==> config.mk <==
export PLATFORM = ihp-sg13g2
export DESIGN_NAME = rf_wb_arbiter
export DESIGN_NICKNAME = d
export VERILOG_FILES = /design/src/rtl/rf_arb_pkg.sv /design/src/rtl/rf_scoreboard.sv /design/src/rtl/rf_wb_arbiter.sv
export SDC_FILE = /design/constraint.sdc
export NUM_CORES = 1
export LEC_CHECK = 0
export BUFFER_PORTS_ARGS = -buffer_cell sg13g2_buf_2
export CELL_PAD_IN_SITES_DETAIL_PLACEMENT = 1
export CELL_PAD_IN_SITES_GLOBAL_PLACEMENT = 1
export CORE_MARGIN = 17
export CORE_UTILIZATION = 38
export CTS_CLUSTER_DIAMETER = 40
export DETAILED_ROUTE_END_ITERATION = 7
export PLACE_DENSITY = 0.86
export SKIP_CTS_REPAIR_TIMING = 1
export SLEW_MARGIN = 20
export SYNTH_ARGS = -nofsm -noshare
export SYNTH_HDL_FRONTEND = slang
export SYNTH_SLANG_ARGS = --single-unit
==> constraint.sdc <==
create_clock -name clk -period 2.42 [get_ports clk]
set_clock_uncertainty 0.05 [all_clocks]
set_input_delay 0.363 -clock clk [delete_from_list [all_inputs] [get_ports clk]]
set_output_delay 0.363 -clock clk [all_outputs]
set_load 0.05 [all_outputs]
==> src/rtl/rf_arb_pkg.sv <==
// Shared types and default widths for the register-file writeback arbiter.
package rf_arb_pkg;

   localparam int unsigned DefAddrWidth   = 5;
   localparam int unsigned DefDataWidth   = 32;
   localparam int unsigned DefStarveLimit = 4;

   typedef enum logic [1:0] {
      StIdle,
      StWait,
      StForce
   } arb_state_e;

endpackage

==> src/rtl/rf_scoreboard.sv <==
// Per-register busy tracking for in-flight multi-cycle results; x0 is never busy.
module rf_scoreboard #(
   parameter int unsigned ADDRESS_WIDTH = 5
) (
   input  logic                     clk,
   input  logic                     rst,
   input  logic                     set_en,
   input  logic [ADDRESS_WIDTH-1:0] set_rd,
   input  logic                     clr_en,
   input  logic [ADDRESS_WIDTH-1:0] clr_rd,
   input  logic [ADDRESS_WIDTH-1:0] q_rs1,
   input  logic [ADDRESS_WIDTH-1:0] q_rs2,
   input  logic [ADDRESS_WIDTH-1:0] q_rd,
   output logic                     hazard
);

   localparam int unsigned NumRegs = 1 << ADDRESS_WIDTH;

   logic [NumRegs-1:0] busy_q, busy_d;

   // Set is applied after clear so a same-cycle issue to the same register wins.
   always_comb begin
      busy_d = busy_q;
      if (clr_en) begin
         busy_d[clr_rd] = 1'b0;
      end
      if (set_en) begin
         busy_d[set_rd] = 1'b1;
      end
      busy_d[0] = 1'b0;
   end

   always_ff @(posedge clk or posedge rst) begin
      if (rst) begin
         busy_q <= '0;
      end else begin
         busy_q <= busy_d;
      end
   end

   assign hazard = busy_q[q_rs1] | busy_q[q_rs2] | busy_q[q_rd];

endmodule

==> src/rtl/rf_wb_arbiter.sv <==
// Arbitrates the register-file write port between pipeline writeback and the MDU.
// Optional anti-starvation (counter, FORCE state, wb_stall) enabled by RF_ARB_STARVE_EN.
module rf_wb_arbiter
   import rf_arb_pkg::*;
#(
   parameter int unsigned ADDRESS_WIDTH = DefAddrWidth,
   parameter int unsigned DATA_WIDTH    = DefDataWidth,
   parameter int unsigned STARVE_LIMIT  = DefStarveLimit
) (
   input  logic                     clk,
   input  logic                     rst,
   input  logic                     wb_we,
   input  logic [ADDRESS_WIDTH-1:0] wb_rd,
   input  logic [DATA_WIDTH-1:0]    wb_data,
   input  logic                     mdu_valid,
   input  logic [ADDRESS_WIDTH-1:0] mdu_rd,
   input  logic [DATA_WIDTH-1:0]    mdu_data,
   output logic                     mdu_ready,
   input  logic                     issue_valid,
   input  logic [ADDRESS_WIDTH-1:0] issue_rd,
   input  logic [ADDRESS_WIDTH-1:0] q_rs1,
   input  logic [ADDRESS_WIDTH-1:0] q_rs2,
   input  logic [ADDRESS_WIDTH-1:0] q_rd,
   output logic                     hazard,
   output logic                     wb_stall,
   output logic                     rf_we,
   output logic [ADDRESS_WIDTH-1:0] rf_a3,
   output logic [DATA_WIDTH-1:0]    rf_wd
);

   arb_state_e state_q, state_d;

   logic                     wb_req;
   logic                     wb_grant;
   logic                     mdu_xfer;
   logic                     force_now;
   logic                     rf_we_q;
   logic [ADDRESS_WIDTH-1:0] rf_a3_q;
   logic [DATA_WIDTH-1:0]    rf_wd_q;

   assign wb_req = wb_we & (|wb_rd);

`ifdef RF_ARB_STARVE_EN
   localparam int unsigned CntWidth = (STARVE_LIMIT < 1) ? 1 : $clog2(STARVE_LIMIT + 1);

   logic [CntWidth-1:0] cnt_q, cnt_d;
   logic                cnt_sat;

   assign force_now = (state_q == StForce);
   assign cnt_sat   = (cnt_q == CntWidth'(STARVE_LIMIT));

   // Counts consecutive refused cycles; any cycle not waiting restarts the count.
   always_comb begin
      cnt_d = '0;
      if (mdu_valid && !mdu_ready) begin
         cnt_d = cnt_sat ? cnt_q : cnt_q + 1'b1;
      end
   end

   always_ff @(posedge clk or posedge rst) begin
      if (rst) begin
         cnt_q <= '0;
      end else begin
         cnt_q <= cnt_d;
      end
   end
`else
   assign force_now = 1'b0;
`endif

   // In FORCE the pipeline holds its writeback, so wb_we is ignored that cycle.
   assign wb_stall  = force_now;
   assign mdu_ready = mdu_valid & (~wb_req | force_now);
   assign mdu_xfer  = mdu_valid & mdu_ready;
   assign wb_grant  = wb_req & ~force_now;

   always_comb begin
      state_d = state_q;
      unique case (state_q)
         StIdle: begin
            if (mdu_valid && !mdu_ready) begin
               state_d = StWait;
            end
         end
         StWait: begin
            if (mdu_xfer) begin
               state_d = StIdle;
`ifdef RF_ARB_STARVE_EN
            end else if (cnt_sat) begin
               state_d = StForce;
`endif
            end
         end
         StForce: state_d = StIdle;
         default: state_d = StIdle;
      endcase
   end

   always_ff @(posedge clk or posedge rst) begin
      if (rst) begin
         state_q <= StIdle;
      end else begin
         state_q <= state_d;
      end
   end

   // MDU results targeting x0 complete the handshake without a write.
   always_ff @(posedge clk or posedge rst) begin
      if (rst) begin
         rf_we_q <= 1'b0;
         rf_a3_q <= '0;
         rf_wd_q <= '0;
      end else begin
         rf_we_q <= wb_grant | (mdu_xfer & (|mdu_rd));
         if (wb_grant) begin
            rf_a3_q <= wb_rd;
            rf_wd_q <= wb_data;
         end else if (mdu_xfer) begin
            rf_a3_q <= mdu_rd;
            rf_wd_q <= mdu_data;
         end
      end
   end

   assign rf_we = rf_we_q;
   assign rf_a3 = rf_a3_q;
   assign rf_wd = rf_wd_q;

   rf_scoreboard #(
      .ADDRESS_WIDTH(ADDRESS_WIDTH)
   ) u_scoreboard (
      .clk   (clk),
      .rst   (rst),
      .set_en(issue_valid),
      .set_rd(issue_rd),
      .clr_en(mdu_xfer),
      .clr_rd(mdu_rd),
      .q_rs1 (q_rs1),
      .q_rs2 (q_rs2),
      .q_rd  (q_rd),
      .hazard(hazard)
   );

endmodule

# [After elaboration in Yosys (flattened, before gate mapping)]
# Index checks and enable logic that the tools add are counted.
[totals] reg_bits=69 inputBits=99 out_inout_bits=41 elab_cells=43
[op_classes] magnitude_cmp=7 n_mux=16 bitwise=11 reduce_logical=5
[ops] op="$mux W32" count=4
[ops] op="$and A32 B32 Y32" count=1
[ops] op="$not A32 Y32" count=1
[ops] op="$or A32 B32 Y32" count=1
[ops] op="$lt A5 B6 Y1 const B" count=5
[ops] op="$bmux W1 S5" count=3
[ops] op="$demux W1 S5" count=2
[ops] op="$ge A5 B1 Y1 const B" count=2
[ops] op="$mux W5" count=2
[ops] op="$reduce_or A5 Y1" count=2
[ops] op="$mux W1" count=5
[ops] op="$and A1 B1 Y1" count=4
[ops] op="$or A1 B1 Y1" count=3
[ops] op="$logic_and A1 B1 Y1" count=2
[ops] op="$reduce_bool A2 Y1" count=1
[ops] op="$not A1 Y1" count=1

# [Logic depth before layout (Yosys ltp)]
# Gate-level depths: netlist of the first run.
[logic_depth] word_depth=9 mapped_depth=7 mapped_depth_nobuf=5

# [Hierarchy]
# From an unflattened synthesis of the first run, not the netlist that was laid out.
[unflattened] cells_unflattened=335 area_unflattened_um2=7277.5
[by_module_without_submodules] mod="rf_scoreboard" n_inst=1 cells_per_inst=205 area_per_inst_um2=3904.6 seq_area_each_um2=1518.7
[by_module_without_submodules] mod="rf_wb_arbiter" n_inst=1 cells_per_inst=130 area_per_inst_um2=3373.0 seq_area_each_um2=1861.6

# [Worst setup path before layout of the first run]
# No wires, ideal clock.
[synth_timing] kind="input to output" startpoint="in q_rs1[0]" endpoint="out hazard" arrival_ps=1317 required_ps=2007 path_slack_ps=690 stages=6 n_path_buf=1 cell_sequence="buf_2 mux4_1 mux2_1 a221oi_1 a221oi_1 or4_1"
[synth_between] elab_chain_cells=4
[synth_lines] element="start: declaration" line_no="rf_wb_arbiter.sv:21" text="input logic [ADDRESS_WIDTH-1:0] q_rs1,"
[synth_lines] element="$bmux W1 S5" line_no="rf_scoreboard.sv:41" text="assign hazard = busy_q[q_rs1] | busy_q[q_rs2] | busy_q[q_rd];"
[synth_lines] element="$mux W1 (implied by the code)" line_no="rf_scoreboard.sv:41"
[synth_lines] element="$or A1 B1 Y1 (2 in a row)" line_no="rf_scoreboard.sv:41"
[synth_lines] element="end: declaration" line_no="rf_wb_arbiter.sv:24" text="output logic hazard,"
# No other way between the ends. The select of a mux whose other input is x is not followed.

# [Worst setup path after layout of the first run]
[layout_timing] startpoint="in q_rs2[1]" endpoint="out hazard"
[layout_between] elab_chain_cells=4
[layout_lines] element="start: declaration" line_no="rf_wb_arbiter.sv:22" text="input logic [ADDRESS_WIDTH-1:0] q_rs2,"
[layout_lines] element="$bmux W1 S5" line_no="rf_scoreboard.sv:41"
[layout_lines] element="$mux W1 (implied by the code)" line_no="rf_scoreboard.sv:41"
[layout_lines] element="$or A1 B1 Y1 (2 in a row)" line_no="rf_scoreboard.sv:41"
# No other way between the ends. The select of a mux whose other input is x is not followed.

==> impl_results.html, run 1 <==
<table>
<tr><th>Metric</th><th>Value</th></tr>
<tr><th colspan="2">Run status</th></tr>
<tr><td>Result of the run</td><td>complete, but fails checks</td></tr>
<tr><td>Violated checks</td><td>fanout limit</td></tr>
<tr><th colspan="2">Power</th></tr>
<tr><td>Share of power burned in the clock network</td><td>0.251</td></tr>
<tr><td>Static leakage</td><td>about 610 nW</td></tr>
<tr><td>Power per unit of standard cell area</td><td>approximately 370 nW/um^2</td></tr>
<tr><td>Register share of total power</td><td>0.566</td></tr>
<tr><td>Net switching power</td><td>approximately 0.8 mW</td></tr>
<tr><td>Portion of total power attributed to combinational logic</td><td>0.183</td></tr>
<tr><td>Int Power</td><td>approximately 2.5 mW</td></tr>
<tr><td>Switching Fraction</td><td>0.241</td></tr>
<tr><td>Peak supply drop</td><td>~0.0057 V</td></tr>
<tr><th colspan="2">Routing</th></tr>
<tr><td>Topmost layer with routed signal wires</td><td>Metal5</td></tr>
<tr><td>DRT Metal2 WL</td><td>about 10000 microns</td></tr>
<tr><td>Drt wl/cell</td><td>approximately 33 microns</td></tr>
<tr><td>Total vias in the final route</td><td>3877</td></tr>
<tr><td>Mean number of vias per cell</td><td>approximately 6.4</td></tr>
<tr><td>DR pass1 iterations</td><td>4</td></tr>
<tr><td>Metal3 wire len</td><td>roughly 8900 microns</td></tr>
<tr><td>Remaining number of nets flagged by the antenna check after routing</td><td>0</td></tr>
<tr><td>DRC violation count after routing</td><td>0</td></tr>
<tr><td>1st-iter DRT viols</td><td>around 220</td></tr>
<tr><td>WL Metal4</td><td>between 600 and 700 microns</td></tr>
<tr><td>Aggregate routed wire length</td><td>about 20000 microns</td></tr>
<tr><th colspan="2">Timing</th></tr>
<tr><td>Post-route minimum period</td><td>1.99 ns</td></tr>
<tr><td>Aggregate negative setup slack</td><td>0 ns</td></tr>
<tr><td>Timing-limited maximum frequency</td><td>~0.5 GHz</td></tr>
<tr><td>Setup repair after global routing missed its margin</td><td>no</td></tr>
<tr><td>Number of max-fanout violations in the final report</td><td>1</td></tr>
<tr><td>Total setup violations reported at the end of the flow</td><td>0</td></tr>
<tr><td>Tightest slew margin relative to the limit</td><td>0.804</td></tr>
<tr><td>Number of hold-slack violations in the final timing report</td><td>0</td></tr>
<tr><td>Final Slew Violations</td><td>0</td></tr>
<tr><td>Final cycle utilization of the critical path</td><td>0.821</td></tr>
<tr><td>Actual slew at the worst max-slew pin</td><td>0.492 ns</td></tr>
<tr><th colspan="2">Die</th></tr>
<tr><td>Initial standard-cell utilization of the core</td><td>0.389</td></tr>
<tr><td>Taps Inserted</td><td>0</td></tr>
<tr><td>I/O Pins</td><td>between 100 and 150</td></tr>
<tr><td>Vert. Die Dim</td><td>173 microns</td></tr>
<tr><td>Die W</td><td>between 150 and 200 microns</td></tr>
<tr><td>Total number of placement rows</td><td>36</td></tr>
<tr><td>Floorplan core area</td><td>between 15000 and 20000 sq um</td></tr>
<tr><td>Die Area</td><td>29900 sq um</td></tr>
<tr><th colspan="2">Placed design</th></tr>
<tr><td>Number of placed instances, taps included</td><td>581</td></tr>
<tr><td>Final HPWL DP</td><td>between 15000 and 20000 microns</td></tr>
<tr><td>Gp weighted congestion</td><td>0.610</td></tr>
<tr><td>Port bufs</td><td>roughly 140</td></tr>
<tr><td>Placed cell areas</td><td>~8500 sq um</td></tr>
<tr><th colspan="2">Clock network</th></tr>
<tr><td>Clk Latency, worst-skew pair</td><td>approximately 0.33 ns</td></tr>
<tr><td>TritonCTS clock tree</td><td>built</td></tr>
<tr><td>Clock slew at reported path FFs</td><td>roughly 0.030 ns</td></tr>
<tr><td>Clock Sinks</td><td>69</td></tr>
<tr><td>Inserted Clock Buffers</td><td>17</td></tr>
<tr><td>Root cell of the clock tree</td><td>sg13g2_buf_4</td></tr>
<tr><td>Buffer levels on the longest clock path</td><td>2</td></tr>
<tr><td>H-tree depth reported by CTS</td><td>4</td></tr>
<tr><th colspan="2">Critical path</th></tr>
<tr><td>Data required time of the critical path</td><td>2.01 ns</td></tr>
<tr><td>Worst R2R Start</td><td>u_scoreboard.busy_q[20]</td></tr>
<tr><td>Worst setup slack for register-to-register paths</td><td>about 1.8 ns</td></tr>
<tr><td>Reg-to-reg critical path endpoint</td><td>u_scoreboard.busy_q[20]</td></tr>
<tr><td>R2R cell count</td><td>2</td></tr>
<tr><td>Kind of critical path</td><td>primary input to output pin</td></tr>
<tr><td>Critical path data arrival time</td><td>1.57 ns</td></tr>
<tr><td>CP max FO</td><td>7</td></tr>
<tr><td>Critical path launch point type</td><td>primary input</td></tr>
<tr><td>Crit. End Element</td><td>output pin</td></tr>
<tr><th colspan="2">Yosys</th></tr>
<tr><td>Yosys Warn Count</td><td>1</td></tr>
<tr><td>Register area share after synthesis</td><td>0.461</td></tr>
<tr><td>Average cell area after synthesis</td><td>~17 sq um</td></tr>
<tr><td>Post-synthesis cell type count</td><td>24</td></tr>
<tr><td>Synth Net Count</td><td>~540</td></tr>
<tr><td>Register bit count reported by yosys</td><td>69</td></tr>
<tr><td>Post-synth design cell area</td><td>7330 sq um</td></tr>
<tr><td>Post-synthesis cell count</td><td>439</td></tr>
<tr><th colspan="2">Hold path</th></tr>
<tr><td>Endpoint with the worst hold slack</td><td>rf_wd[5]</td></tr>
<tr><td>Hold_sp</td><td>wb_data[5]</td></tr>
<tr><td>Worst hold path type</td><td>primary input to flop</td></tr>
<tr><td>Number of cells traversed by the worst hold path</td><td>3</td></tr>
<tr><th colspan="2">GRT</th></tr>
<tr><td>Antenna violations before repair</td><td>0</td></tr>
<tr><td>Grt total ovfl</td><td>0</td></tr>
<tr><td>Number of global-route vias before repair</td><td>slightly above 4k</td></tr>
<tr><td>Largest net degree at the start of global routing</td><td>17</td></tr>
<tr><td>Global-route total usage across every layer</td><td>0.0892</td></tr>
<tr><td>Wire length of the first global-routing pass</td><td>roughly 30000 microns</td></tr>
<tr><th colspan="2">Flow run</th></tr>
<tr><td>Maximum Capacitance Violations</td><td>0</td></tr>
<tr><th colspan="2">Finish</th></tr>
<tr><td>Antenna Cells</td><td>0</td></tr>
<tr><td>Fraction of final layout cells sized beyond drive strength 1</td><td>0.256</td></tr>
<tr><td>Number of filler instances in the final layout</td><td>roughly 1.3k</td></tr>
<tr><td>Signed area change from the synthesized netlist to the final layout</td><td>22.7%</td></tr>
<tr><td>Final layout net count</td><td>699</td></tr>
<tr><td>Post-route cell area</td><td>approximately 9000 sq um</td></tr>
<tr><td>Post-route non-filler standard cell count</td><td>~610</td></tr>
</table>
flip-flops by register name, summed over array words and instances (netlist names):
register             count
rf_a3                    5
u_scoreboard.busy_q     31
rf_wd                   32
rf_we                    1
cells by family after synthesis:
kind of cell,after synthesis,share of synthesized area
other,1,0.000991
muxes,30,0.123
and+or+nand+nor,144,0.173
buffers and inverters,50,0.0570
DFF,69,0.461
AOI/OAI and AO/OA,145,0.184
power by group through the flow:
stage	registers, mW	logic, mW	clock network (mW)
6_report	1.88	0.605	0.833
5_1_grt	1.89	0.651	0.894
4_1_cts	1.88	0.602	0.844
3_5_place_dp	1.89	0.600	0
3_3_place_gp	1.88	0.575	0
2_1_floorplan	1.92	0.320	0
per-stage QoR:
stage,setup WS [ns],total power [mW],hold slack [ns],utilization
final,0.433,3.32,0.157,0.478
after global routing,0.370,3.44,0.131,0.478
after CTS,0.436,3.32,0.139,0.478
after detailed placement,0.438,2.49,0.279,0.454
after global placement,0.493,2.45,0.267,0.454
after floorplan,0.595,2.24,0.234,-
cell type report:
type | instances | area (sq um) | area share
clock buffer | 17 | 392 | 0.0436
clock inverter | 11 | 59.9 | 0.00666
inverter | 10 | 54.4 | 0.00606
multi-input combinational | 319 | 3520 | 0.392
sequential | 69 | 3380 | 0.376
tie | 1 | 7.26 | 0.000807
timing repair buffer | 182 | 1570 | 0.175
layer usage:
metal   up-vias  global-route usage
Metal5        -                   0
Metal1     1962                   -
Metal2     1815               0.221
Metal4        5             0.00601
Metal3       95               0.140
cells in the mapped netlist:
library cell / number / area (sq um)
sg13g2_a21oi_1: 71 / 644
sg13g2_dfrbpq_1: 69 / 3380
sg13g2_o21ai_1: 65 / 590
sg13g2_nor2_1: 42 / 305
sg13g2_and2_1: 37 / 336
sg13g2_buf_1: 21 / 152
sg13g2_mux4_1: 18 / 686
sg13g2_nor2b_1: 13 / 118
sg13g2_buf_2: 12 / 109
sg13g2_mux2_1: 12 / 218
sg13g2_nand2_1: 11 / 79.8
sg13g2_nand4_1: 11 / 120
sg13g2_inv_1: 10 / 54.4
sg13g2_nand2b_1: 10 / 90.7
sg13g2_buf_4: 7 / 102
sg13g2_nand3_1: 7 / 63.5
sg13g2_nand3b_1: 5 / 63.5
sg13g2_a221oi_1: 4 / 58.1
sg13g2_a22oi_1: 4 / 43.4
sg13g2_or4_1: 4 / 58.1
sg13g2_or2_1: 3 / 27.2
sg13g2_a21o_1: 1 / 12.7
sg13g2_nor3_1: 1 / 9.07
sg13g2_tielo: 1 / 7.26
critical path: stages:
cell and delay (ns):
sg13g2_buf_2 0.13, sg13g2_buf_1 0.18, sg13g2_mux2_1 0.20, sg13g2_a221oi_1 0.17, sg13g2_or4_1 0.12, sg13g2_nand3_1 0.08, sg13g2_or4_1 0.21, sg13g2_buf_2 0.14
worst max path at each step:
stage | from | endpoint | slack [ns]
detailed placement | q_rs2[1] | hazard | 0.44
finish | q_rs2[1] | hazard | 0.43
global route | q_rs2[1] | hazard | 0.37
floorplan | rst | rf_a3[0] | 0.59
CTS | q_rs2[1] | hazard | 0.44
global placement | q_rs2[1] | hazard | 0.49
placed cells by master (no fill, tap or decap), types with 3 or more instances in the layout:
cell type        synthesis  routed
sg13g2_mux2_1           12      12
sg13g2_nand2b_1         10      10
sg13g2_or2_1             3       3
sg13g2_dfrbpq_1         69      69
sg13g2_nand3b_1          5       5
sg13g2_mux4_1           18      18
sg13g2_o21ai_1          65      65
sg13g2_a21oi_1          71      71
sg13g2_nand3_1           7       7
sg13g2_nand4_1          11      11
sg13g2_nand2_1          11      11
sg13g2_nor2b_1          13      13
sg13g2_inv_1            10      21
sg13g2_buf_1            21      43
sg13g2_a22oi_1           4       4
sg13g2_and2_1           37      37
sg13g2_a221oi_1          4       4
sg13g2_buf_8             0      16
sg13g2_nor2_1           42      42
sg13g2_buf_2            12     139
sg13g2_or4_1             4       4
No activity file was read; power rests on OpenSTA's default activity.
==> run 2, diff against run 1 <==
--- a/config.mk
+++ b/config.mk
@@ -9,10 +9,10 @@
 export CELL_PAD_IN_SITES_DETAIL_PLACEMENT = 1
 export CELL_PAD_IN_SITES_GLOBAL_PLACEMENT = 1
 export CORE_MARGIN = 17
-export CORE_UTILIZATION = 38
+export CORE_UTILIZATION = 37
 export CTS_CLUSTER_DIAMETER = 40
 export DETAILED_ROUTE_END_ITERATION = 7
-export PLACE_DENSITY = 0.86
+export PLACE_DENSITY = 0.87
 export SKIP_CTS_REPAIR_TIMING = 1
 export SLEW_MARGIN = 20
 export SYNTH_ARGS = -nofsm -noshare
==> constraint.sdc (replaced) <==
create_clock -name clk -period 1.8 [get_ports clk]
set_clock_uncertainty 0.05 [all_clocks]
set_input_delay 0.27 -clock clk [delete_from_list [all_inputs] [get_ports clk]]
set_output_delay 0.27 -clock clk [all_outputs]
set_load 0.05 [all_outputs]
==> run 2 against run 1 <==
  * The flow still finishes with violations (fanout limit)
  * Register-to-register slack lost 0.61 ns
  * Combinational power is 35% higher
  * Clock power grew 130%
  * Non-clock buffer count rose by 2
  * Sequential power increased by 34%
  * Critical path type unchanged
==> impl_results.html, run 2 (synthesized netlist as in run 1, its figures left out) <==
<table>
<tr><th>Metric</th><th>Value</th></tr>
<tr><th colspan="2">Run status</th></tr>
<tr><td>Result of the run</td><td>complete, but fails checks</td></tr>
<tr><td>Violated checks</td><td>fanout limit</td></tr>
<tr><th colspan="2">Power</th></tr>
<tr><td>Power per unit of standard cell area</td><td>approximately 560 nW/um^2</td></tr>
<tr><td>Peak supply drop</td><td>between 0.01 and 0.015 V</td></tr>
<tr><td>Static leakage</td><td>between 600 and 700 nW</td></tr>
<tr><td>Total Power</td><td>about 5.2 mW</td></tr>
<tr><th colspan="2">Clock network</th></tr>
<tr><td>Clock Sinks</td><td>between 60 and 70</td></tr>
<tr><td>TritonCTS clock tree</td><td>built</td></tr>
<tr><td>Clk Latency, worst-skew pair</td><td>slightly below 0.3 ns</td></tr>
<tr><td>Clock slew at reported path FFs</td><td>~0.03 ns</td></tr>
<tr><td>Inserted Clock Buffers</td><td>17</td></tr>
<tr><td>Root cell of the clock tree</td><td>sg13g2_buf_8</td></tr>
<tr><td>Buffer levels on the longest clock path</td><td>2</td></tr>
<tr><td>H-tree depth reported by CTS</td><td>4</td></tr>
<tr><th colspan="2">Timing</th></tr>
<tr><td>Setup repair after global routing missed its margin</td><td>no</td></tr>
<tr><td>Post-route minimum period</td><td>1.70 ns</td></tr>
<tr><td>Hold Worst Slack</td><td>0.106 ns</td></tr>
<tr><td>Final cycle utilization of the critical path</td><td>0.944</td></tr>
<tr><td>Tightest slew margin relative to the limit</td><td>0.829</td></tr>
<tr><td>Timing-limited maximum frequency</td><td>~0.6 GHz</td></tr>
<tr><td>Final Slew Violations</td><td>0</td></tr>
<tr><td>Number of max-fanout violations in the final report</td><td>1</td></tr>
<tr><td>Actual slew at the worst max-slew pin</td><td>0.428 ns</td></tr>
<tr><td>Total setup violations reported at the end of the flow</td><td>0</td></tr>
<tr><td>Aggregate negative setup slack</td><td>0 ns</td></tr>
<tr><td>Number of hold-slack violations in the final timing report</td><td>0</td></tr>
<tr><th colspan="2">Die</th></tr>
<tr><td>Taps Inserted</td><td>0</td></tr>
<tr><td>Initial standard-cell utilization of the core</td><td>0.384</td></tr>
<tr><td>Floorplan core area</td><td>~19000 sq um</td></tr>
<tr><td>Die Area</td><td>a little over 30000 sq um</td></tr>
<tr><td>Vert. Die Dim</td><td>between 150 and 200 microns</td></tr>
<tr><td>Die W</td><td>~170 microns</td></tr>
<tr><td>I/O Pins</td><td>140</td></tr>
<tr><td>Total number of placement rows</td><td>36</td></tr>
<tr><th colspan="2">Critical path</th></tr>
<tr><td>Data required time of the critical path</td><td>roughly 1.5 ns</td></tr>
<tr><td>Chain of cells forming the critical path</td><td>buf_2 -&gt; buf_1 -&gt; mux4_1 -&gt; or2_1 -&gt; nand4_1 -&gt; nand4_1 -&gt; or4_1 -&gt; buf_4</td></tr>
<tr><td>Cell with the most instances on the worst path</td><td>sg13g2_nand4_1</td></tr>
<tr><td>Critical path launch point type</td><td>primary input</td></tr>
<tr><td>Max incr delay on CP</td><td>0.25 ns</td></tr>
<tr><td>Crit. End Element</td><td>output pin</td></tr>
<tr><td>Critical path data arrival time</td><td>1.38 ns</td></tr>
<tr><td>CP max FO</td><td>8</td></tr>
<tr><td>Slowest-stage cell, CP</td><td>sg13g2_mux4_1</td></tr>
<tr><td>Kind of critical path</td><td>primary input to output pin</td></tr>
<tr><th colspan="2">Routing</th></tr>
<tr><td>DRC violation count after routing</td><td>0</td></tr>
<tr><td>Metal3 wire len</td><td>9170 microns</td></tr>
<tr><td>Aggregate routed wire length</td><td>20300 microns</td></tr>
<tr><td>DRT Metal2 WL</td><td>~11000 microns</td></tr>
<tr><td>Remaining number of nets flagged by the antenna check after routing</td><td>0</td></tr>
<tr><td>WL Metal4</td><td>~600 microns</td></tr>
<tr><td>Total vias in the final route</td><td>approximately 4k</td></tr>
<tr><td>Drt wl/cell</td><td>roughly 33 microns</td></tr>
<tr><td>Mean number of vias per cell</td><td>6.40</td></tr>
<tr><td>1st-iter DRT viols</td><td>about 260</td></tr>
<tr><td>DR pass1 iterations</td><td>4</td></tr>
<tr><th colspan="2">GRT</th></tr>
<tr><td>Number of global-route vias before repair</td><td>around 4.2k</td></tr>
<tr><td>Antenna violations before repair</td><td>0</td></tr>
<tr><td>Largest net degree at the start of global routing</td><td>17</td></tr>
<tr><td>Grt total ovfl</td><td>0</td></tr>
<tr><td>Wire length of the first global-routing pass</td><td>about 31000 microns</td></tr>
<tr><td>Global-route total usage across every layer</td><td>0.0906</td></tr>
<tr><th colspan="2">Finish</th></tr>
<tr><td>Flip-flop count of the largest register, all copies and words added</td><td>32</td></tr>
<tr><td>Number of filler instances in the final layout</td><td>1301</td></tr>
<tr><td>Final layout net count</td><td>roughly 700</td></tr>
<tr><td>Multi-input combinational cell area</td><td>around 3500 sq um</td></tr>
<tr><td>Post-route cell area</td><td>9380 sq um</td></tr>
<tr><td>Leading cell type in the layout, fill and taps excluded</td><td>sg13g2_buf_2</td></tr>
<tr><td>Register area</td><td>approximately 3400 sq um</td></tr>
<tr><td>Commonest cells after routing, fill and taps aside</td><td>143 x sg13g2_buf_2, 71 x sg13g2_a21oi_1, 68 x sg13g2_dfrbpq_1</td></tr>
<tr><td>Signed area change from the synthesized netlist to the final layout</td><td>28.0%</td></tr>
<tr><td>Antenna Cells</td><td>0</td></tr>
<tr><td>Fraction of final layout cells sized beyond drive strength 1</td><td>0.265</td></tr>
<tr><th colspan="2">Hold path</th></tr>
<tr><td>Worst hold path type</td><td>primary input to flop</td></tr>
<tr><th colspan="2">Flow run</th></tr>
<tr><td>Maximum Capacitance Violations</td><td>0</td></tr>
<tr><th colspan="2">Placed design</th></tr>
<tr><td>Gp weighted congestion</td><td>0.606</td></tr>
<tr><td>Port bufs</td><td>roughly 140</td></tr>
<tr><td>Placed cell areas</td><td>approximately 8600 sq um</td></tr>
<tr><td>Final HPWL DP</td><td>about 16000 microns</td></tr>
</table>
## run 2: changes by cell type in the layout (fill, tap and decap cells not counted), sizes merged
cell | before | now
buf | 199 | 201
## run 2: worst paths after layout
path,from,slack (ns),endpoint,cells past startpoint
worst min-delay path,wb_data[0],0.11,rf_wd[0],3
max in group asynchronous,rst,0.98,u_scoreboard.busy_q[26],4
worst max-delay path,q_rs2[1],0.10,hazard,8
min in group asynchronous,rst,0.25,u_scoreboard.busy_q[22],2
worst max register to register,u_scoreboard.busy_q[13],1.21,u_scoreboard.busy_q[13],2
worst min register to register,u_scoreboard.busy_q[14],0.28,u_scoreboard.busy_q[14],2
## run 2: metal layers
layer | vias up | share of wire | GRT usage
Metal5 | - | 0 | 0
Metal4 | 0 | 0.030 | 0.00133
Metal3 | 96 | 0.45 | 0.141
Metal2 | 1847 | 0.52 | 0.230
Metal1 | 1969 | - | -
## run 2: where the power goes
part	switching (mW)	internal (mW)
logic	0.458	0.361
clock network	0.537	1.35
registers	0.177	2.34
## run 2: layout make-up
class / instances / share of cell area
Clock buffer: 17 / 0.0799
Clock inverter: 11 / 0.00639
Inverter: 10 / 0.00580
Multi-Input combinational cell: 319 / 0.376
Sequential cell: 69 / 0.361
Tie cell: 1 / 0.000774
Timing Repair Buffer: 184 / 0.171
## run 2: worst max-delay path, delay by kind of cell
family                 cells  cell delay [ns]
multiplexers               1             0.25
buffers and inverters      3             0.37
AND/OR/NAND/NOR            4             0.49
## run 2: per-stage QoR
stage	worst slack [ns]	util	instances
after detailed placement	0.0709	0.449	583
after floorplan	0.0678	-	439
final	0.101	0.492	611
after global routing	0.00517	0.492	611
after CTS	0.0511	0.491	611
after global placement	0.126	0.449	583
==> run 3, diff against run 2 <==
--- a/config.mk
+++ b/config.mk
@@ -9,12 +9,13 @@
 export CELL_PAD_IN_SITES_DETAIL_PLACEMENT = 1
 export CELL_PAD_IN_SITES_GLOBAL_PLACEMENT = 1
 export CORE_MARGIN = 17
-export CORE_UTILIZATION = 37
+export CORE_UTILIZATION = 38
 export CTS_CLUSTER_DIAMETER = 40
 export DETAILED_ROUTE_END_ITERATION = 7
-export PLACE_DENSITY = 0.87
+export PLACE_DENSITY = 0.86
 export SKIP_CTS_REPAIR_TIMING = 1
 export SLEW_MARGIN = 20
 export SYNTH_ARGS = -nofsm -noshare
 export SYNTH_HDL_FRONTEND = slang
+export SYNTH_HIERARCHICAL = 1
 export SYNTH_SLANG_ARGS = --single-unit
==> run 3 against run 2 <==
  * The flow still finishes with violations (fanout limit)
  * Critical path depth is 2 lower
  * Cell area is 5.0% lower
  * Global-route usage is 0.75 points lower
  * Flip-flop and latch count stayed put
  * Wire length is 10% lower
  * Core utilization is 1.6 points lower
  * Via count is 16% lower
  * Combinational power is 5.6% higher
  * Synthesized area is 0.67% lower
  * Worst setup slack better by 0.014 ns
  * Largest cell class unchanged
  * Highest routed layer unchanged
==> impl_results.html, run 3 <==
<table>
<tr><th>Metric</th><th>Value</th></tr>
<tr><th colspan="2">Critical path</th></tr>
<tr><td>Crit. End Element</td><td>output pin</td></tr>
<tr><td>Slowest-stage cell, CP</td><td>sg13g2_dfrbpq_1</td></tr>
<tr><td>Chain of cells forming the critical path</td><td>mux4_1 -&gt; mux2_1 -&gt; nand3_1 -&gt; nand4_1 -&gt; or4_1 -&gt; buf_4</td></tr>
<tr><td>Max incr delay on CP</td><td>~0.22 ns</td></tr>
<tr><td>Data required time of the critical path</td><td>approximately 1.5 ns</td></tr>
<tr><td>CP max FO</td><td>4</td></tr>
<tr><td>Critical path data arrival time</td><td>approximately 1.4 ns</td></tr>
<tr><td>Crit path max-delay family</td><td>simple AND/OR/NAND/NOR gates</td></tr>
<tr><td>Worst path bufs/invs</td><td>1</td></tr>
<tr><td>Kind of critical path</td><td>flop to output pin</td></tr>
<tr><td>Critical path launch point type</td><td>flop</td></tr>
<tr><th colspan="2">GRT</th></tr>
<tr><td>Grt total ovfl</td><td>0</td></tr>
<tr><td>Number of global-route vias before repair</td><td>roughly 3.6k</td></tr>
<tr><td>Global-route total usage across every layer</td><td>0.0830</td></tr>
<tr><td>Antenna violations before repair</td><td>0</td></tr>
<tr><td>Largest net degree at the start of global routing</td><td>17</td></tr>
<tr><td>Wire length of the first global-routing pass</td><td>approximately 27000 microns</td></tr>
<tr><th colspan="2">Die</th></tr>
<tr><td>Taps Inserted</td><td>0</td></tr>
<tr><td>Initial standard-cell utilization of the core</td><td>0.388</td></tr>
<tr><td>Vert. Die Dim</td><td>between 150 and 200 microns</td></tr>
<tr><td>I/O Pins</td><td>140</td></tr>
<tr><td>Die W</td><td>~170 microns</td></tr>
<tr><td>Total number of placement rows</td><td>36</td></tr>
<tr><td>Floorplan core area</td><td>about 19000 sq um</td></tr>
<tr><td>Die Area</td><td>29700 sq um</td></tr>
<tr><th colspan="2">Power</th></tr>
<tr><td>Net switching power</td><td>~1.0 mW</td></tr>
<tr><td>Int Power</td><td>around 3.5 mW</td></tr>
<tr><td>Power per unit of standard cell area</td><td>504 nW/um^2</td></tr>
<tr><td>Register share of total power</td><td>0.560</td></tr>
<tr><td>Peak supply drop</td><td>about 0.0058 V</td></tr>
<tr><td>Portion of total power attributed to combinational logic</td><td>0.193</td></tr>
<tr><td>Switching Fraction</td><td>0.229</td></tr>
<tr><td>Static leakage</td><td>roughly 630 nW</td></tr>
<tr><td>Share of power burned in the clock network</td><td>0.248</td></tr>
<tr><th colspan="2">Yosys</th></tr>
<tr><td>Commonest register cell after synthesis</td><td>sg13g2_dfrbpq_1</td></tr>
<tr><td>Post-synthesis cell type count</td><td>29</td></tr>
<tr><td>Leading cell types by total area after synthesis</td><td>sg13g2_dfrbpq_1 46%, sg13g2_mux2_1 20%, sg13g2_mux4_1 11%</td></tr>
<tr><td>Yosys Warn Count</td><td>4</td></tr>
<tr><td>Area share of the largest cell type after synthesis</td><td>0.464</td></tr>
<tr><td>Most frequent cell after synthesis</td><td>sg13g2_mux2_1</td></tr>
<tr><td>Post-synth design cell area</td><td>7280 sq um</td></tr>
<tr><td>Post-synthesis cell count</td><td>roughly 340</td></tr>
<tr><td>Register area share after synthesis</td><td>0.464</td></tr>
<tr><td>Most common library cells after synthesis</td><td>81 x sg13g2_mux2_1, 69 x sg13g2_dfrbpq_1, 66 x sg13g2_o21ai_1</td></tr>
<tr><td>Synth Net Count</td><td>434</td></tr>
<tr><td>Leading area contributor after synthesis</td><td>sg13g2_dfrbpq_1</td></tr>
<tr><td>Average cell area after synthesis</td><td>~22 sq um</td></tr>
<tr><td>Register bit count reported by yosys</td><td>slightly below 70</td></tr>
<tr><th colspan="2">Placed design</th></tr>
<tr><td>Final HPWL DP</td><td>15100 microns</td></tr>
<tr><td>Gp weighted congestion</td><td>0.617</td></tr>
<tr><td>Worst Setup Slack post-DPL</td><td>0.101 ns</td></tr>
<tr><td>Port bufs</td><td>138</td></tr>
<tr><th colspan="2">Timing</th></tr>
<tr><td>Total setup violations reported at the end of the flow</td><td>0</td></tr>
<tr><td>Actual slew at the worst max-slew pin</td><td>just over 0.4 ns</td></tr>
<tr><td>Hold Worst Slack</td><td>0.0835 ns</td></tr>
<tr><td>Post-route minimum period</td><td>about 1.7 ns</td></tr>
<tr><td>Final Slew Violations</td><td>0</td></tr>
<tr><td>Number of hold-slack violations in the final timing report</td><td>0</td></tr>
<tr><td>Final cycle utilization of the critical path</td><td>0.936</td></tr>
<tr><td>Aggregate negative setup slack</td><td>0 ns</td></tr>
<tr><td>PnR worst setup slack</td><td>between 0.1 and 0.15 ns</td></tr>
<tr><td>Timing-limited maximum frequency</td><td>a little under 0.6 GHz</td></tr>
<tr><td>Number of max-fanout violations in the final report</td><td>1</td></tr>
<tr><td>Tightest slew margin relative to the limit</td><td>0.835</td></tr>
<tr><td>Setup repair after global routing missed its margin</td><td>no</td></tr>
<tr><th colspan="2">Routing</th></tr>
<tr><td>DR pass1 iterations</td><td>4</td></tr>
<tr><td>Remaining number of nets flagged by the antenna check after routing</td><td>0</td></tr>
<tr><td>Aggregate routed wire length</td><td>about 18000 microns</td></tr>
<tr><td>1st-iter DRT viols</td><td>about 160</td></tr>
<tr><td>Total vias in the final route</td><td>3295</td></tr>
<tr><td>Drt wl/cell</td><td>about 36 microns</td></tr>
<tr><td>Mean number of vias per cell</td><td>roughly 6.5</td></tr>
<tr><td>DRC violation count after routing</td><td>0</td></tr>
<tr><th colspan="2">Finish</th></tr>
<tr><td>Final layout net count</td><td>around 600</td></tr>
<tr><td>Register area</td><td>about 3400 sq um</td></tr>
<tr><td>Multi-input combinational cell area</td><td>3570 sq um</td></tr>
<tr><td>Commonest cells after routing, fill and taps aside</td><td>140 x sg13g2_buf_2, 81 x sg13g2_mux2_1, 69 x sg13g2_dfrbpq_1</td></tr>
<tr><td>Flip-flop count of the largest register, all copies and words added</td><td>32</td></tr>
<tr><td>Signed area change from the synthesized netlist to the final layout</td><td>22.4%</td></tr>
<tr><td>Leading cell type in the layout, fill and taps excluded</td><td>sg13g2_buf_2</td></tr>
<tr><td>Antenna Cells</td><td>0</td></tr>
<tr><td>Number of filler instances in the final layout</td><td>between 1k and 1.5k</td></tr>
<tr><td>Fraction of final layout cells sized beyond drive strength 1</td><td>0.312</td></tr>
<tr><th colspan="2">Clock network</th></tr>
<tr><td>TritonCTS clock tree</td><td>built</td></tr>
<tr><td>Clk Latency, worst-skew pair</td><td>0.32 ns</td></tr>
<tr><td>Clock Sinks</td><td>69</td></tr>
<tr><td>Buffer levels on the longest clock path</td><td>2</td></tr>
<tr><td>H-tree depth reported by CTS</td><td>4</td></tr>
<tr><td>Inserted Clock Buffers</td><td>17</td></tr>
<tr><td>Root cell of the clock tree</td><td>sg13g2_buf_4</td></tr>
<tr><td>Clock slew at reported path FFs</td><td>~0.03 ns</td></tr>
<tr><th colspan="2">Run status</th></tr>
<tr><td>Result of the run</td><td>complete, but fails checks</td></tr>
<tr><td>Violated checks</td><td>fanout limit</td></tr>
<tr><th colspan="2">Flow run</th></tr>
<tr><td>Maximum Capacitance Violations</td><td>0</td></tr>
<tr><th colspan="2">Hold path</th></tr>
<tr><td>Worst hold path type</td><td>primary input to flop</td></tr>
</table>
run 3: final cells by class:
type                    count  share of cell area
multi-input cells         239               0.401
flip-flops and latches     69               0.379
repair buffers            167               0.165
clock buffers              17              0.0440
clock inverters            11             0.00672
inverters                   5             0.00305
tie cells                   1            0.000815
run 3: worst paths after layout:
check / from / end / slack [ns] / cells after the start
max: u_scoreboard/busy_q[28] / hazard / 0.11 / 6
min: wb_data[5] / rf_wd[5] / 0.08 / 2
max reg2reg: rf_wd[18] / rf_wd[18] / 1.19 / 2
min reg2reg: u_scoreboard/busy_q[3] / u_scoreboard/busy_q[3] / 0.27 / 2
max in group asynchronous: rst / rf_wd[15] / 1.04 / 4
min in group asynchronous: rst / rf_wd[26] / 0.16 / 2
run 3: power by group through the flow:
stage	registers, mW	clock network, mW	logic [mW]
after global placement	2.51	0	0.824
after global routing	2.54	1.20	0.922
final	2.51	1.11	0.865
after floorplan	2.61	0	0.471
after detailed placement	2.53	0	0.858
after CTS	2.51	1.13	0.861
run 3: stage by stage:
step	utilization	area (sq um)	std cells	total power, mW
2_1_floorplan	-	7280	335	3.08
3_3_place_gp	0.451	8450	481	3.34
3_5_place_dp	0.451	8450	481	3.39
4_1_cts	0.475	8900	509	4.51
5_1_grt	0.475	8910	509	4.66
6_report	0.475	8910	509	4.49
run 3: kinds of logic after synthesis:
family          count (synthesis)  share of synthesized area
simple gates                   63                     0.0830
other cells                     1                   0.000997
flops                          69                      0.464
mux                           102                      0.312
buf+inv                        26                     0.0444
compound gates                 74                     0.0952
run 3: layer usage:
| metal | wire length, microns | vias to the layer above | GRT usage | share of wire |
|---|---|---|---|---|
| Metal3 | 8710 | 69 | 0.141 | 0.48 |
| Metal5 | 0 | - | 0 | 0 |
| Metal2 | 9040 | 1557 | 0.196 | 0.49 |
| Metal4 | 544 | 0 | 0 | 0.030 |
| Metal1 | - | 1669 | - | - |
